===== config.mk =====
export PLATFORM = ihp-sg13g2
export DESIGN_NAME = psram_xfer_engine
export DESIGN_NICKNAME = d
export VERILOG_FILES = /design/src/rtl/psram_pkg.sv /design/src/rtl/psram_clkdiv.sv /design/src/rtl/psram_xfer_engine.sv
export SDC_FILE = /design/constraint.sdc
export NUM_CORES = 1
export LEC_CHECK = 0
export BUFFER_PORTS_ARGS = -buffer_cell sg13g2_buf_2
export CELL_PAD_IN_SITES_DETAIL_PLACEMENT = 0
export CELL_PAD_IN_SITES_GLOBAL_PLACEMENT = 1
export CORE_UTILIZATION = 41
export CTS_BUF_LIST = sg13g2_buf_4 sg13g2_buf_8
export CTS_CLUSTER_SIZE = 7
export DETAILED_ROUTE_END_ITERATION = 16
export PLACE_DENSITY_LB_ADDON = 0.08
export RECOVER_POWER = 50
export SETUP_SLACK_MARGIN = 0.1
export SYNTH_ARGS = -nofsm -noshare
export SYNTH_HDL_FRONTEND = slang
export SYNTH_SLANG_ARGS = --single-unit

===== constraint.sdc =====
create_clock -name pclk -period 2.5 [get_ports pclk]
set_input_delay 0.25 -clock pclk [delete_from_list [all_inputs] [get_ports pclk]]
set_output_delay 0.25 -clock pclk [all_outputs]
set_load 0.01 [all_outputs]

===== src/rtl/psram_pkg.sv =====
// psram_pkg: shared state encoding, phase bit lengths and lane widths for the PSRAM transfer engine.
package psram_pkg;
  typedef enum logic [2:0] {IDLE, CMD, ADDR, WAIT, DATA, HOLD} state_e;
  localparam logic [7:0] CMD_BITS = 8'd8;
  localparam logic [7:0] ADDR_BITS = 8'd24;
  localparam int SPI_LANES = 1;
  localparam int QUAD_LANES = 4;
  function automatic logic [7:0] sck_cycles(input logic [7:0] bits, input logic quad);
    return quad ? bits >> $clog2(QUAD_LANES) : bits >> $clog2(SPI_LANES);
  endfunction
endpackage


===== src/rtl/psram_clkdiv.sv =====
// psram_clkdiv: half-period counter producing SCK plus tick/rise/fall strobes for the edge about to happen.
module psram_clkdiv (
  input  logic       pclk,
  input  logic       prst,
  input  logic       en_i,
  input  logic       clr_i,
  input  logic       gate_i,
  input  logic [7:0] div_i,
  output logic       sck_o,
  output logic       tick_o,
  output logic       rise_o,
  output logic       fall_o
);
  logic [7:0] cnt_q, cnt_d;
  logic       sck_q, sck_d;
  // gate_i only blocks new rising edges, so a pending fall always completes
  always_comb begin
    tick_o = en_i && cnt_q == div_i;
    rise_o = tick_o && gate_i && !sck_q;
    fall_o = tick_o && sck_q;
    cnt_d  = (clr_i || tick_o) ? 8'd0 : en_i ? cnt_q + 8'd1 : cnt_q;
    sck_d  = clr_i ? 1'b0 : (rise_o || fall_o) ? ~sck_q : sck_q;
  end
  always_ff @(posedge pclk) begin
    if (prst) begin
      cnt_q <= '0;
      sck_q <= 1'b0;
    end else begin
      cnt_q <= cnt_d;
      sck_q <= sck_d;
    end
  end
  assign sck_o = sck_q;
endmodule


===== src/rtl/psram_xfer_engine.sv =====
// psram_xfer_engine: one CE-framed PSRAM transaction (cmd, 24-bit addr, dummy cycles, 1-4 data bytes).
// Define PSRAM_QUAD_EN to compile in the 4-bit lane datapath; otherwise quad_i is ignored.
module psram_xfer_engine
  import psram_pkg::*;
#(
  parameter int CE_HOLD = 2
) (
  input  logic        pclk,
  input  logic        prst,
  input  logic        start_i,
  input  logic [7:0]  div_i,
  input  logic [7:0]  cmd_i,
  input  logic [23:0] addr_i,
  input  logic [4:0]  wait_i,
  input  logic        wr_i,
  input  logic [1:0]  len_i,
  input  logic        quad_i,
  input  logic [31:0] wdata_i,
  output logic [31:0] rdata_o,
  output logic        busy_o,
  output logic        done_o,
  output logic        psram_sck_o,
  output logic        psram_ce_n_o,
  output logic [3:0]  psram_io_o,
  output logic [3:0]  psram_io_en_o,
  input  logic [3:0]  psram_io_i
);
  state_e      state_q, state_d;
  logic [7:0]  div_q, cnt_q, cnt_d, plen;
  logic [4:0]  wait_q;
  logic [1:0]  len_q;
  logic        wr_q, quad_q, quad_s;
  logic [31:0] wdata_q, sh_q, sh_d, rx_q, rx_d, rx_sh, rdata_q;
  logic [3:0]  lanes, lane_en;
  logic        go, tick, rise, fall, phase_end, drive;
`ifdef PSRAM_QUAD_EN
  assign quad_s  = quad_i;
  assign rx_sh   = quad_q ? {rx_q[27:0], psram_io_i} : {rx_q[30:0], psram_io_i[1]};
  assign lanes   = quad_q ? sh_q[31:28] : {3'b000, sh_q[31]};
  assign lane_en = quad_q ? 4'hF : 4'h1;
`else
  logic unused_quad;
  assign unused_quad = ^{quad_i, psram_io_i[3:2], psram_io_i[0]};
  assign quad_s  = 1'b0;
  assign rx_sh   = {rx_q[30:0], psram_io_i[1]};
  assign lanes   = {3'b000, sh_q[31]};
  assign lane_en = 4'h1;
`endif
  psram_clkdiv u_clkdiv (
    .pclk   (pclk),
    .prst   (prst),
    .en_i   (state_q != IDLE),
    .clr_i  (go),
    .gate_i (state_q != HOLD),
    .div_i  (div_q),
    .sck_o  (psram_sck_o),
    .tick_o (tick),
    .rise_o (rise),
    .fall_o (fall)
  );
  // phases end on a falling edge, which is also where the next phase's first bit appears
  always_comb begin
    go        = state_q == IDLE && start_i;
    plen      = state_q == CMD  ? sck_cycles(CMD_BITS, quad_q)
              : state_q == ADDR ? sck_cycles(ADDR_BITS, quad_q)
              : state_q == WAIT ? {3'b000, wait_q}
              : sck_cycles({2'b00, 3'({1'b0, len_q} + 3'd1), 3'b000}, quad_q);
    phase_end = fall && cnt_q == plen - 8'd1;
  end
  always_ff @(posedge pclk) begin
    if (prst) state_q <= IDLE;
    else state_q <= state_d;
  end
  always_comb begin
    state_d = state_q;
    unique case (state_q)
      IDLE:    state_d = start_i ? CMD : IDLE;
      CMD:     state_d = phase_end ? ADDR : CMD;
      ADDR:    state_d = !phase_end ? ADDR : (!wr_q && wait_q != 5'd0) ? WAIT : DATA;
      WAIT:    state_d = phase_end ? DATA : WAIT;
      DATA:    state_d = phase_end ? HOLD : DATA;
      HOLD:    state_d = done_o ? IDLE : HOLD;
      default: state_d = IDLE;
    endcase
  end
  // in HOLD the counter counts half-periods; the first one keeps CE low after the last fall
  always_comb begin
    busy_o        = state_q != IDLE;
    done_o        = state_q == HOLD && tick && cnt_q == 8'(CE_HOLD);
    psram_ce_n_o  = state_q == IDLE || (state_q == HOLD && cnt_q != 8'd0);
    drive         = state_q == CMD || state_q == ADDR || (state_q == DATA && wr_q);
    psram_io_o    = drive ? lanes : 4'h0;
    psram_io_en_o = drive ? lane_en : 4'h0;
    rdata_o       = done_o ? rx_q : rdata_q;
  end
  always_comb begin
    cnt_d = (go || phase_end) ? 8'd0 : (state_q == HOLD ? tick : fall) ? cnt_q + 8'd1 : cnt_q;
    sh_d  = go ? {cmd_i, addr_i}
          : (phase_end && state_d == DATA) ? wdata_q
          : fall ? (quad_q ? {sh_q[27:0], 4'h0} : {sh_q[30:0], 1'b0}) : sh_q;
    rx_d  = go ? 32'd0 : (rise && state_q == DATA && !wr_q) ? rx_sh : rx_q;
  end
  always_ff @(posedge pclk) begin
    if (prst) begin
      cnt_q   <= '0;
      sh_q    <= '0;
      rx_q    <= '0;
      rdata_q <= '0;
      div_q   <= '0;
      wait_q  <= '0;
      len_q   <= '0;
      wr_q    <= 1'b0;
      quad_q  <= 1'b0;
      wdata_q <= '0;
    end else begin
      cnt_q   <= cnt_d;
      sh_q    <= sh_d;
      rx_q    <= rx_d;
      rdata_q <= rdata_o;
      if (go) begin
        div_q   <= div_i;
        wait_q  <= wait_i;
        len_q   <= len_i;
        wr_q    <= wr_i;
        quad_q  <= quad_s;
        wdata_q <= wdata_i;
      end
    end
  end
endmodule


==> metrics.txt <==
status=finished, violations left; failing checks=fanout limit; slowest CP cell=dfrbpq_1; Worst-Skew Late Latency=0.31 ns; Slew Limit Headroom=0.876; R2R Path Start=state_q[0]$_SDFF_PP0_; Comb power frac=0.052; # clock sinks=164; fraction of layout cells with a size suffix above 1=0.130; largest net degree at the start of global routing=17; CP max stage delay=0.21 ns; Int Pwr=5.22 mW; Final Hold Viols=0; Synth warnings=1; I/O pin count=132; average size of a mapped cell=15.8 µm²; CTS buffer count=49; CP Capture Type=output pin; Mapped Cells=1004; Yosys cell types=35; die area=53700 µm²; die width=232 µm; Hold-fix buffers, CTS=0; Initial DRC Count=252; Root Buffer=buf_8; period utilization=0.841; WP data required=2.25 ns; critical path cell sequence=nor3_1, inv_1, nand3_1, nor3_1, and3_1, nand2b_2, buf_1, mux2_1, buf_2; max-cap violations=0; Clk pwr share=0.358; ANT nets after route=0; Metal4 routed WL=232 µm; Total Wirelength=30100 µm; CP Class=register to output pin; Hold Startpoint=div_i[3]; floorplan core area=37800 µm²; Fin Hold WS=0.115 ns; Min-Delay Endpoint=div_q[3]$_SDFFE_PP0P_; first-pass GRT wire length=48100 µm; number of vias per cell=5.26; leakage power=1230 nW; Area contributors post-synth=dfrbpq_1 (51%), nand2_1 (11%), a21oi_1 (10%); DRC viols=0; worst vdd ir=10.8 mV; WL/cell=22.1 µm; CTS tree=built; dpl hpwl=23400 µm; Register-to-Register Setup Slack=0.42 ns; Seq/Total Area, Yosys=0.506; first-pass detailed-route iteration total=4; area leader, netlist=dfrbpq_1; worst reg-to-reg path cell count=10; via count=7154; Placer Congestion=0.505; Port Buffers=121; r2r endpoint=sh_q[11]$_SDFFE_PP0P_; # rows=51; Diodes inserted=0; Largest delay share family, worst path=simple AND/OR/NAND/NOR gates; vias in the first global route=7719; Mapped Area=15900 µm²; prevailing post-synth register cell=dfrbpq_1; initial antenna violation count=0; fmax=475 MHz; area delta synth->final=21.9%; highest net fanout along the worst path=7; gr usage total=0.0749; Tmin final=2.10 ns; Yosys reg bits=164; pwr dens=324 nW/µm²; CTS clk-pin slew, worst paths=0.03 ns; chip height=232 µm; switching share of power=0.166; RSZ-0062 raised after global routing=false; total overflow reported by the global router=0; wire length on Metal3=14100 µm; Net Sw Power=1.04 mW; Final Max Tran Viols=0; Setup Skew=0.00582 ns; final setup vio count=0; count leader, synth=nand2_1; most frequent CP cell=nor3_1; Initial Utilization=0.419; Sequential Power Share=0.591; Longest Clk Path Bufs=3; HP Class=input pin to register; Post-CTS Setup Inserts=0; Synth top cells by count=nand2_1 (238), a21oi_1 (182), dfrbpq_1 (164); Taps Inserted=0; crit path buf inv count=3; final setup TNS=0 ns; Metal2 Wirelength=15800 µm; post-cts sizing count=0; pins over their fanout limit=1; hold-critical path depth=3; nets=1446; Critical Path AT=1.85 ns; Synth top area share=0.506; H-tree lvl count=5; Worst-Margin Slew=0.311 ns; startpoint types=register
-- cell families after synthesis --
logic type,count (synthesis),synth area share
XOR/XNOR,30,0.0274
AND/OR/NAND/NOR,450,0.249
multiplexers,33,0.0377
flip-flops,164,0.506
AO/OA/AOI/OAI,195,0.113
buffers and inverters,130,0.0652
other,2,0.000915
-- worst max-delay path by stage --
stage	startpoint	endpoint	cells past startpoint
final	state_q[0]$_SDFF_PP0_	rdata_o[28]	9
after global routing	state_q[0]$_SDFF_PP0_	rdata_o[24]	9
after CTS	u_clkdiv.cnt_q[5]$_SDFFE_PP0P_	rdata_o[24]	8
after floorplan	state_q[1]$_SDFF_PP0_	sh_q[26]$_SDFFE_PP0P_	10
after global placement	state_q[0]$_SDFF_PP0_	sh_q[6]$_SDFFE_PP0P_	10
after detailed placement	u_clkdiv.cnt_q[5]$_SDFFE_PP0P_	sh_q[2]$_SDFFE_PP0P_	10
-- tightest hold or removal path: stages --
cell and delay [ns]:
buf_2 0.06, nand2_1 0.03, a21oi_1 0.05
-- per-layer routing --
layer,global-route usage,part of all wire,vias to the layer above
Metal1,-,-,4025
Metal2,0.180,0.52,3098
Metal3,0.125,0.47,31
Metal4,0,0.0077,0
Metal5,0,0,-
-- power by group through the flow --
stage	clock network, mW	registers [mW]	logic (mW)
detailed placement	0	3.73	0.325
CTS	2.29	3.70	0.326
global placement	0	3.73	0.322
global route	2.40	3.70	0.370
finish	2.24	3.70	0.323
floorplan	0	3.71	0.214
-- cell type report --
class | count | area [µm²]
Fill cell | 2279 | 18500
Sequential cell | 164 | 8030
Multi-Input combinational cell | 708 | 6780
Timing Repair Buffer | 224 | 1890
Tie cell | 170 | 1230
Clock buffer | 49 | 1160
Inverter | 41 | 223
Clock inverter | 4 | 21.8
-- cell usage in the layout (no fill, tap or decap), types with 32 or more instances in the layout --
| master | count |
|---|---|
| buf_8 | 51 |
| inv_1 | 45 |
| mux2_1 | 33 |
| and4_1 | 32 |
| buf_1 | 100 |
| nand2_1 | 238 |
| dfrbpq_1 | 164 |
| or3_1 | 33 |
| nor2b_1 | 40 |
| a21oi_1 | 182 |
| tiehi | 164 |
| buf_2 | 121 |
| nand3_1 | 41 |
-- state kept, by name, indices dropped and copies added, names as in the netlist, 5 cells and up --
| signal | cells |
|---|---|
| u_clkdiv.cnt_q | 8 |
| rdata_q | 32 |
| cnt_q | 8 |
| div_q | 8 |
| rx_q | 32 |
| wait_q | 5 |
| wdata_q | 32 |
| sh_q | 32 |
-- per-stage QoR --
step / worst slack, ns / util / area [µm²] / total power [mW] / instances
2_1_floorplan: 0.860 / - / 17100 / 3.93 / 1172
3_3_place_gp: 0.482 / 0.480 / 18200 / 4.05 / 1306
3_5_place_dp: 0.439 / 0.480 / 18200 / 4.05 / 1307
4_1_cts: 0.196 / 0.511 / 19400 / 6.31 / 1360
5_1_grt: 0.122 / 0.511 / 19300 / 6.48 / 1360
6_report: 0.397 / 0.511 / 19300 / 6.26 / 1360
(Power assumes the default switching activity.)
